**config.mk**
```make
export PLATFORM = asap7
export DESIGN_NAME = cq_reader
export DESIGN_NICKNAME = d
export VERILOG_FILES = /design/src/rtl/cq_pkg.sv /design/src/rtl/cq_reader_obuf.sv /design/src/rtl/cq_reader.sv
export SDC_FILE = /design/constraint.sdc
export NUM_CORES = 1
export LEC_CHECK = 0
export ABC_AREA = 1
export BUFFER_PORTS_ARGS = -buffer_cell BUFx2_ASAP7_75t_R
export CORE_UTILIZATION = 40
export CORNER = BC
export CTS_CLUSTER_SIZE = 24
export DETAILED_ROUTE_END_ITERATION = 8
export GPL_TIMING_DRIVEN = 0
export MAX_ROUTING_LAYER = M5
export SLEW_MARGIN = 15
export SYNTH_ARGS = -nofsm -noshare
export SYNTH_HDL_FRONTEND = slang
export SYNTH_HIERARCHICAL = 1
export SYNTH_MINIMUM_KEEP_SIZE = 0
export SYNTH_SLANG_ARGS = --single-unit
export TNS_END_PERCENT = 50
```
**constraint.sdc**
```tcl
# times in ps, capacitances in fF
create_clock -name clk -period 670 [get_ports clk]
set_clock_uncertainty 5 [all_clocks]
set_input_delay 0 -clock clk [delete_from_list [all_inputs] [get_ports clk]]
set_output_delay 0 -clock clk [all_outputs]
set_load 0.5 [all_outputs]
```
**src/rtl/cq_pkg.sv**
```systemverilog
// Shared definitions for the circular-queue slice: queue geometry and the
// reader FSM state encoding.
package cq_pkg;

    localparam int CQ_DATA_W = 16;
    localparam int CQ_DEPTH  = 8;
    localparam int CQ_PTR_W  = 3;

    // Reader FSM states
    localparam logic [1:0] IDLE  = 2'd0;
    localparam logic [1:0] FETCH = 2'd1;
    localparam logic [1:0] DRAIN = 2'd2;

endpackage

```
**src/rtl/cq_reader_obuf.sv**
```systemverilog
// Two-entry output FIFO for cq_reader. Head data comes straight from the
// storage registers, so it holds steady while the sink stalls.
module cq_reader_obuf
    import cq_pkg::*;
#(
    parameter int DATA_W = CQ_DATA_W
) (
    input  logic              clk,
    input  logic              reset,
    input  logic              push,
    input  logic [DATA_W-1:0] push_data,
    input  logic              pop,
    output logic [1:0]        count,
    output logic [DATA_W-1:0] head_data
);

    logic [DATA_W-1:0] mem [2];
    logic              wr_ptr;
    logic              rd_ptr;
    logic              do_push;
    logic              do_pop;

    assign do_push   = push && (count != 2'd2);
    assign do_pop    = pop && (count != 2'd0);
    assign head_data = mem[rd_ptr];

    // Storage, pointers and occupancy; simultaneous push and pop keep count.
    always_ff @(posedge clk or negedge reset) begin
        if (!reset) begin
            mem    <= '{default: '0};
            wr_ptr <= 1'b0;
            rd_ptr <= 1'b0;
            count  <= 2'd0;
        end else begin
            if (do_push) begin
                mem[wr_ptr] <= push_data;
                wr_ptr      <= ~wr_ptr;
            end
            if (do_pop) begin
                rd_ptr <= ~rd_ptr;
            end
            case ({do_push, do_pop})
                2'b10:   count <= count + 2'd1;
                2'b01:   count <= count - 2'd1;
                default: count <= count;
            endcase
        end
    end

endmodule

```
**src/rtl/cq_reader.sv**
```systemverilog
// Consumer-side burst reader for the 8-entry circular queue. Pops up to
// `len` words and streams them out through a 2-entry buffer.
// Optional: define CQ_READER_STATS_EN to add the stall_cnt output.
module cq_reader
    import cq_pkg::*;
#(
    parameter int DATA_W = CQ_DATA_W,
    parameter int LEN_W  = 8
) (
    input  logic              clk,
    input  logic              reset,
    input  logic              start,
    input  logic [LEN_W-1:0]  len,
    output logic              busy,
    output logic              done,
    input  logic              cq_empty,
    input  logic [DATA_W-1:0] cq_dout,
    output logic              cq_rd,
    output logic              out_valid,
    input  logic              out_ready,
    output logic [DATA_W-1:0] out_data
`ifdef CQ_READER_STATS_EN
    ,
    output logic [15:0]       stall_cnt
`endif
);

    localparam logic [LEN_W-1:0] ONE = LEN_W'(1);

    logic [1:0]       state;
    logic [LEN_W-1:0] pop_left;
    logic [LEN_W-1:0] dlv_left;
    logic [1:0]       count;
    logic             hs;
    logic             last_hs;

    assign busy      = (state != IDLE);
    assign out_valid = (count != 2'd0);
    assign hs        = out_valid && out_ready;
    assign last_hs   = hs && (dlv_left == ONE);
    assign cq_rd     = (state == FETCH) && !cq_empty && (pop_left != '0) && (count != 2'd2);

    cq_reader_obuf #(
        .DATA_W (DATA_W)
    ) u_obuf (
        .clk       (clk),
        .reset     (reset),
        .push      (cq_rd),
        .push_data (cq_dout),
        .pop       (hs),
        .count     (count),
        .head_data (out_data)
    );

    // Burst FSM and pop/deliver counters; done pulses the cycle after the
    // final handshake (or after a zero-length request).
    always_ff @(posedge clk or negedge reset) begin
        if (!reset) begin
            state    <= IDLE;
            pop_left <= '0;
            dlv_left <= '0;
            done     <= 1'b0;
        end else begin
            done <= 1'b0;
            case (state)
                IDLE: begin
                    if (start) begin
                        if (len != '0) begin
                            pop_left <= len;
                            dlv_left <= len;
                            state    <= FETCH;
                        end else begin
                            done <= 1'b1;
                        end
                    end
                end
                FETCH, DRAIN: begin
                    if (cq_rd) begin
                        pop_left <= pop_left - ONE;
                    end
                    if (hs && (dlv_left != '0)) begin
                        dlv_left <= dlv_left - ONE;
                    end
                    // The final pop always leaves the buffer non-empty, so
                    // DRAIN is entered on the edge that issues it.
                    if (last_hs) begin
                        state <= IDLE;
                        done  <= 1'b1;
                    end else if ((state == FETCH) && cq_rd && (pop_left == ONE)) begin
                        state <= DRAIN;
                    end
                end
                default: state <= IDLE;
            endcase
        end
    end

`ifdef CQ_READER_STATS_EN
    // Saturating count of FETCH cycles lost to an empty queue or a stalled sink.
    always_ff @(posedge clk or negedge reset) begin
        if (!reset) begin
            stall_cnt <= '0;
        end else if ((state == IDLE) && start) begin
            stall_cnt <= '0;
        end else if ((state == FETCH) && (cq_empty || (out_valid && !out_ready))
                     && (stall_cnt != 16'hFFFF)) begin
            stall_cnt <= stall_cnt + 16'd1;
        end
    end
`endif

endmodule
```
==> results.toml, run 1 <==
[worst_setup_path]
end_kind = "register"
cp_max_fo = 10
crit_buf_inv = 5
cp_top_family = "buffers and inverters"
rr_worst_depth = 12
required_ps = 698
crit_path_cell_trace = "NAND2x2 -> NOR2x2 -> NAND2x2 -> NAND2x2 -> INVx1 -> INVx1 -> AOI21x1 -> BUFx6f -> BUFx6f -> NAND3x1 -> BUFx2 -> NAND2x2"
crit_top_cell = "NAND2x2"
critical_path_depth = 12
startpoint_type = "register"
crit_path_max_incr_delay_ps = 63
slowest_stage = "DFFASRHQNx1"
crit_type = "reg -> reg"
cp.arrival_ps = 309

[job]
drv_cap = 0

[synth]
synthArstFlopShare_pct = 100.0
synth.area.top_cells = "DFFASRHQNx1, OAI21x1, NAND3x1"
synth-simple-area-share_pct = 32.49
ys_ff_latch = 55
synth_cells = 431
ys.flop_type = "DFFASRHQNx1"
ys_warn_count = 33
synth_commonest_cells = "OAI21x1, INVx1, DFFASRHQNx1"
yosysTopAreaCell = "DFFASRHQNx1"
ys_seq_area_share_pct = 35.36
yosysUniqueCellTypes = 28
yosys.area.top_type_share_pct = 35.36
yosys.area_share.xor_xnor_pct = 2.176
syn_area_per_cell_um2 = 0.1368
yosys.cell_count.top_type = "OAI21x1"
netlist_area_um2 = 58.96
synth_compound_area_share_pct = 19.88
synth_comb_area_leader = "simple AND/OR/NAND/NOR gates"
synth_fa_ha_area_share_pct = 0

[finish]
n_antenna_cell = 0
drive_above_1_share_pct = 36.19
post-route-util_pct = 52.05
syn2layout_area_growth_pct = 26.85
final_nets = 658
postLayoutCellArea_um2 = 74.80

[outcome]
outcome = "complete, no violations"

[floorplan]
core_um2 = 143.7
die_area_um2 = 199.9
die_h_um = 14.14
dieWidth_um = 14.14
start_util_pct = 41.03
row_count = 44
ios = 49

[clock_tree]
postCtsSetupRepairBufs = 0
clkSinkCount = 55
h-tree-depth = 2
clock_latency_ps = 46
post_cts_resize_count = 0
max-clock-path-buffers = 2
cts_tree = "done"
cts_buffers = 5
cts.clk_slew.worst_paths_ps = 20
cts-root-buf = "BUFx4"

[sta]
worstMarginPinSlew_ps = 196.7
rsz0062_at_grt = "no"
setup_tns_ps = 0
hold_ws_ps = 3.276
final.min_clock_period_ps = 280.4
finalHoldViolations = 0
slew-limit-headroom_pct = 38.54
fin_crit_sh_pct = 41.85
clock.fmax_ghz = 3.567
setup_viol = 0
fin_ws_ps = 389.6
maxSlewViolCount = 0

[grt]
grt_pass1_wl_um = 1874
grt_pass1_vias = 4072
grt_max_degree = 56
grt_overflow = 0
grt_use_total_pct = 9.578

[placement]
place_ws_ps = 403.8
io_buffers = 48
placed_area_um2 = 67.35
dpl.hpwl_um = 815.1
gp_congestion = 0.5704

[detailed_routing]
finalWirelength_um = 1130
vias_per_cell = 5.811
drc = 0
via_count = 4172
firstDrtPassIters = 4
ant_nets = 0
drt_iter0_drc = 82
wl_per_cell_um = 1.574

[min_path]
holdCritPathClass = "in -> reg"
whs_path_depth = 6

[power_and_ir_drop]
power.leakage_nw = 38.51
irDropWorstVdd_uv = 2320
p_per_area_nw_per_um2 = 12230
-- layout by cell type (no fill, tap or decap), types with 5 or more instances in the layout --
cell	n
NAND2x1	52
NAND2x2	33
BUFx4	6
BUFx6f	11
AOI21x1	15
DFFASRHQNx1	55
OAI21x1	67
NAND3x1	34
AO21x1	21
BUFx2	147
XNOR2x2	5
NOR2x1	33
INVx1	65
TIEHIx1	55
AND2x2	9
-- cell type report --
class / instances / area (um^2)
Buffer: 23 / 2.654
Clock buffer: 8 / 0.8894
Fill cell: 733 / 68.91
Inverter: 70 / 3.208
Multi-Input combinational cell: 281 / 32.16
Sequential cell: 55 / 20.85
Tap cell: 88 / 2.566
Tie cell: 55 / 2.406
Timing Repair Buffer: 138 / 10.06
-- metal layers --
layer	vias up	GRT usage, %	wire [um]
M4	29	1.652	57
M7	-	-	0
M1	1685	-	-
M2	2318	15.53	443
M3	140	16.22	598
M5	0	2.144	30
M6	0	-	0
-- state kept, by name (all words and copies together), names as in the netlist --
| signal | count |
|---|---|
| u_obuf/rd_ptr | 1 |
| done | 1 |
| u_obuf/wr_ptr | 1 |
| dlv_left | 8 |
| u_obuf/mem | 32 |
| state | 2 |
| pop_left | 8 |
| u_obuf/count | 2 |
-- logic make-up (layout without fill, tap and decap cells) --
group | count (synthesis) | count (layout)
AO/OA/AOI/OAI | 106 | 106
AND/OR/NAND/NOR | 167 | 167
other | 2 | 55
buffers and inverters | 93 | 239
XOR/XNOR | 8 | 8
flip-flops | 55 | 55
-- worst min-delay path: cells and delay by family --
| kind | cells | cell delay [ps] |
|---|---|---|
| AOI/OAI and AO/OA | 2 | 19 |
| and+or+nand+nor | 2 | 24 |
| buffers and inverters | 2 | 23 |
-- through the flow --
stage	std cells	power, W
after detailed placement	620	0.0008326
after floorplan	484	0.0007460
after global placement	620	0.0008289
after global routing	718	0.0009517
after CTS	717	0.0009201
final	718	0.0009150
-- worst paths after layout --
check / from / slack, ps / end
worst max-delay path: pop_left[0] / 390 / u_obuf/mem[19]
worst min-delay path: len[1] / 3 / dlv_left[1]
worst max register to register: pop_left[0] / 390 / u_obuf/mem[19]
worst min register to register: dlv_left[7] / 36 / dlv_left[7]
max in group asynchronous: reset / 615 / dlv_left[5]
min in group asynchronous: reset / 5 / u_obuf/mem[26]
-- where the power goes --
group          switching (W)  internal (W)
registers          0.0000461      0.000196
clock network      0.0000397     0.0000319
logic               0.000357      0.000244
total               0.000443      0.000472
-- repair_timing --
| item | in CTS | in global routing |
|---|---|---|
| endpoints found under the setup margin | 0 | 0 |
| endpoints found under the hold margin | 108 | 1 |
| hold buffers | 89 | 1 |
(Power assumes the default switching activity.)
==> run 2, diff against run 1 <==
- clock period: 670 -> 230 ps (I/O delays scaled with it)
==> run 2 against run 1 <==
Against the previous run: sequential power grew to 2.9 times the previous value; maximum frequency increased by 26%; wire length rose by 2.7%; cell count shrank 0.28%; worst hold slack got worse by 1.4 ps; highest routed layer unchanged; sequential share of layout area decreased by 0.065 points; first-iteration DRC count decreased by 43%; register-to-register slack worse by 380 ps; critical endpoint is now u_obuf/mem[5]; largest cell class unchanged; critical path type unchanged.
==> results.toml, run 2 (synthesis results as in run 1) <==
[outcome]
outcome = "complete, no violations"

[finish]
syn2layout_area_growth_pct = 27.15
final_cell_mix = "BUFx2, OAI21x1, INVx1"
post-route-util_pct = 52.17
top_register = "u_obuf/mem"
nFillCells = 791
drive_above_1_share_pct = 36.46
final_nets = 656
instances_no_fill = 716
n_antenna_cell = 0
top_regs = "u_obuf/mem (32), dlv_left (8), pop_left (8)"
largest_reg_flops = 32
final_common_cell = "BUFx2"

[power_and_ir_drop]
p_per_area_nw_per_um2 = 36270
irDropWorstVdd_uv = 7508
power.leakage_nw = 38.37

[clock_tree]
cts-root-buf = "BUFx4"
clock_latency_ps = 45
cts_tree = "done"
cts.clk_slew.worst_paths_ps = 22
cts_buffers = 5
max-clock-path-buffers = 2
h-tree-depth = 2
clkSinkCount = 55

[worst_setup_path]
cp.arrival_ps = 251
rr_worst_depth = 11
cp_max_fo = 10
r2r-end = "u_obuf/mem[5]"
crit_path_cell_trace = "NAND2x2 -> NOR2x2 -> NAND2x2 -> NAND2x2 -> INVx3 -> INVx1 -> AOI21x1 -> BUFx6f -> BUFx6f -> NAND3x1 -> NAND2x2"
rr_startpoint = "pop_left[1]"
crit_buf_inv = 4
critical_path_depth = 11
crit_path_max_incr_delay_ps = 52
startpoint_type = "register"
cp_top_family = "simple AND/OR/NAND/NOR gates"
crit_type = "reg -> reg"
crit_top_cell = "NAND2x2"
r2r_setup_slack_ps = 8
slowest_stage = "DFFASRHQNx1"
required_ps = 258
end_kind = "register"

[placement]
dpl.hpwl_um = 826.9
dpl.cell_count = 620
gp_congestion = 0.5558
place_ws_ps = -16.22
io_buffers = 48

[grt]
grt_max_degree = 52
grt_pass1_wl_um = 1865
grt_pass1_vias = 4024
grt_use_total_pct = 9.698
grt_overflow = 0

[sta]
worstMarginPinSlew_ps = 177.9
final.min_clock_period_ps = 222.2
clock.fmax_ghz = 4.501
fin_crit_sh_pct = 96.60
slew-limit-headroom_pct = 44.41
maxSlewViolCount = 0
rsz0062_at_grt = "no"
setup_viol = 0
fin_ws_ps = 7.822
hold_ws_ps = 1.844
finalHoldViolations = 0

[floorplan]
dieWidth_um = 14.14
row_count = 44
die_h_um = 14.14
ios = 49
die_area_um2 = 199.9
core_um2 = 143.7
start_util_pct = 41.03

[detailed_routing]
ant_nets = 0
drt_iter0_drc = 47
vias_per_cell = 5.763
firstDrtPassIters = 4
wl_per_cell_um = 1.620
drc = 0
via_count = 4126
finalWirelength_um = 1160

[min_path]
min_from = "len[0]"
holdPathEnd = "pop_left[0]"
whs_path_depth = 6
holdCritPathClass = "in -> reg"

[job]
drv_cap = 0
-- run 2: worst register-to-register path, stage delays in order (launching register included) --
cell and delay [ps]:
DFFASRHQNx1 52, NAND2x2 19, NOR2x2 13, NAND2x2 14
NAND2x2 10, INVx3 12, INVx1 10, AOI21x1 11
BUFx6f 17, BUFx6f 19, NAND3x1 20, NAND2x2 9
-- run 2: routing by layer --
| metal | vias to the layer above | wire length, um | track usage [%] |
|---|---|---|---|
| M7 | - | 0 | - |
| M6 | 0 | 0 | - |
| M5 | 0 | 27 | 1.892 |
| M4 | 24 | 74 | 2.034 |
| M3 | 133 | 624 | 16.55 |
| M2 | 2288 | 434 | 15.49 |
| M1 | 1681 | - | - |
-- run 2: worst max path at each step --
stage / from / end / slack, ps
after floorplan: pop_left[0] / u_obuf/mem[18] / 2
after global placement: pop_left[4] / u_obuf/mem[3] / -16
after detailed placement: pop_left[0] / u_obuf/mem[4] / -16
after CTS: pop_left[4] / u_obuf/mem[4] / 4
after global routing: pop_left[1] / u_obuf/mem[5] / 0.07
final: pop_left[1] / u_obuf/mem[5] / 8
-- run 2: per-stage QoR --
stage / power, W / setup TNS, ps / area [um^2]
floorplan: 0.002175 / 0 / 61.31
global placement: 0.002420 / -404.9 / 67.37
detailed placement: 0.002433 / -421.7 / 67.37
CTS: 0.002717 / 0 / 74.56
global route: 0.002831 / 0 / 74.97
finish: 0.002719 / 0 / 74.97
-- run 2: power by group --
group | total (W) | internal, W | switching (W)
Combinational | 0.00181 | 0.000747 | 0.00107
Sequential | 0.000695 | 0.000572 | 0.000124
Clock | 0.000209 | 0.0000930 | 0.000116
-- run 2: what timing repair did --
| item | CTS | global route |
|---|---|---|
| gates resized for setup | 1 | 1 |
| setup buffers | 8 | 4 |
| pin swaps | 1 | 1 |
| endpoints found under the setup margin | 31 | 27 |
| hold buffers | 76 | 0 |
| endpoints found under the hold margin | 109 | 0 |
-- run 2: final cells by class --
class / count / area (um^2) / area share (%)
Multi-Input combinational cell: 281 / 32.28 / 43.06
Tie cell: 55 / 2.406 / 3.209
Sequential cell: 55 / 20.85 / 27.81
Tap cell: 88 / 2.566 / 3.423
Buffer: 23 / 2.654 / 3.539
Timing Repair Buffer: 136 / 10.09 / 13.46
Clock buffer: 8 / 0.8894 / 1.186
Inverter: 70 / 3.237 / 4.317
==> run 3, diff against run 2 <==
- PLACE_DENSITY: default -> 0.64
- SLEW_MARGIN: 15 -> 20
==> run 3 against run 2 <==
Against the previous run: maximum frequency fell by 0.29%; sequential share of layout area rose by 0.22 points; sequential power barely moved; total power fell by 0.70%; largest cell class unchanged; largest power group unchanged.
==> results.toml, run 3 (synthesis results as in run 1) <==
[finish]
final_common_cell = "BUFx2"
top_regs = "u_obuf/mem (32), dlv_left (8), pop_left (8)"
nFillCells = 724
final_nets = 649
n_antenna_cell = 0
largest_reg_flops = 32
syn2layout_area_growth_pct = 26.16
postLayoutCellArea_um2 = 74.39
top_register = "u_obuf/mem"
regArea_um2 = 20.85
multi_input_area_um2 = 32.22
final_cell_mix = "BUFx2, OAI21x1, INVx1"
drive_above_1_share_pct = 35.48

[detailed_routing]
drc = 0
drt_iter0_drc = 65
firstDrtPassIters = 4
wl_m3_um = 586
via_count = 4098
m4_length_um = 68
vias_per_cell = 5.788
finalWirelength_um = 1115
wl_m2_um = 434
ant_nets = 0
wl_per_cell_um = 1.575

[sta]
final.min_clock_period_ps = 222.8
slew-limit-headroom_pct = 38.19
fin_ws_ps = 7.168
rsz0062_at_grt = "no"
worstMarginPinSlew_ps = 197.8
finalHoldViolations = 0
fin_crit_sh_pct = 96.88
clock.fmax_ghz = 4.488
setup_viol = 0
maxSlewViolCount = 0
hold_ws_ps = 1.786
setup_tns_ps = 0

[worst_setup_path]
cp_max_fo = 10
cp.arrival_ps = 249
required_ps = 257
end_kind = "register"
crit_type = "reg -> reg"
startpoint_type = "register"

[power_and_ir_drop]
power.leakage_nw = 37.94
p_per_area_nw_per_um2 = 36300
irDropWorstVdd_uv = 8713

[clock_tree]
cts.clk_slew.worst_paths_ps = 21
clock_latency_ps = 45
cts-root-buf = "BUFx4"
cts_buffers = 5
max-clock-path-buffers = 2
clkSinkCount = 55
cts_tree = "done"
h-tree-depth = 2

[outcome]
outcome = "complete, no violations"

[floorplan]
ios = 49
dieWidth_um = 14.14
die_h_um = 14.14
core_um2 = 143.7
start_util_pct = 41.03
row_count = 44
die_area_um2 = 199.9

[placement]
dpl.hpwl_um = 826.6
io_buffers = 48
place_ws_ps = -15.31
gp_congestion = 0.5640
placed_area_um2 = 67.37

[grt]
grt_pass1_vias = 4067
grt_pass1_wl_um = 1890
grt_overflow = 0
grt_use_total_pct = 9.637
grt_max_degree = 56

[min_path]
holdCritPathClass = "in -> reg"

[job]
drv_cap = 0
[run 3: timing repair]
item	4_1_cts	5_1_grt
pin swaps	1	1
resized for setup	1	0
setup buffers	8	1
endpoints found under the setup margin	30	22
hold endpoints to repair	108	7
gates cloned	0	0
hold buffers	71	1
[run 3: critical path, stage by stage (launching register included)]
cell and delay (ps):
DFFASRHQNx1 51, INVx3 14, INVx1 10, OAI21x1 9, NOR2x1 12, NAND2x2 10, INVx3 11, INVx1 9
AOI21x1 11, BUFx6f 17, BUFx6f 18, NAND3x1 14, NAND2x2 10
[run 3: metrics by stage]
step / std cells / power [W] / utilization, %
finish: 708 / 0.002700 / 51.77
CTS: 706 / 0.002717 / 51.65
floorplan: 484 / 0.002175 / -
global placement: 620 / 0.002412 / 46.89
detailed placement: 620 / 0.002431 / 46.89
global route: 708 / 0.002815 / 51.77
[run 3: final timing paths]
check / start / to / slack [ps] / depth (start not counted)
worst max-delay path: u_obuf/count[1] / u_obuf/mem[3] / 7 / 12
worst min-delay path: len[6] / dlv_left[6] / 2 / 6
worst max register to register: u_obuf/count[1] / u_obuf/mem[3] / 7 / 12
worst min register to register: dlv_left[7] / dlv_left[7] / 35 / 1
max in group asynchronous: reset / u_obuf/mem[29] / 173 / 3
min in group asynchronous: reset / dlv_left[4] / 6 / 3
[run 3: power breakdown]
group	leakage [nW]	internal, W	total [W]	switching (W)
clock network	0.761	0.000101	0.000214	0.000112
logic	31.0	0.000732	0.00179	0.00106
registers	6.18	0.000572	0.000695	0.000123
[run 3: per-layer routing]
metal	global-route usage, %	vias up	share of wire (%)
M4	2.095	31	6.1
M1	-	1666	-
M2	16.05	2271	39
M3	15.89	130	53
M6	-	0	0
M5	1.807	0	2.2
M7	-	-	0
[run 3: area by class of cell]
cell class / instances / share of cell area [%]
clock buffers: 7 / 1.235
plain buffers: 23 / 3.567
repair buffers: 129 / 12.82
tie cells: 55 / 3.234
multi-input cells: 281 / 43.32
well taps: 88 / 3.450
inverters: 70 / 4.351
flip-flops and latches: 55 / 28.03
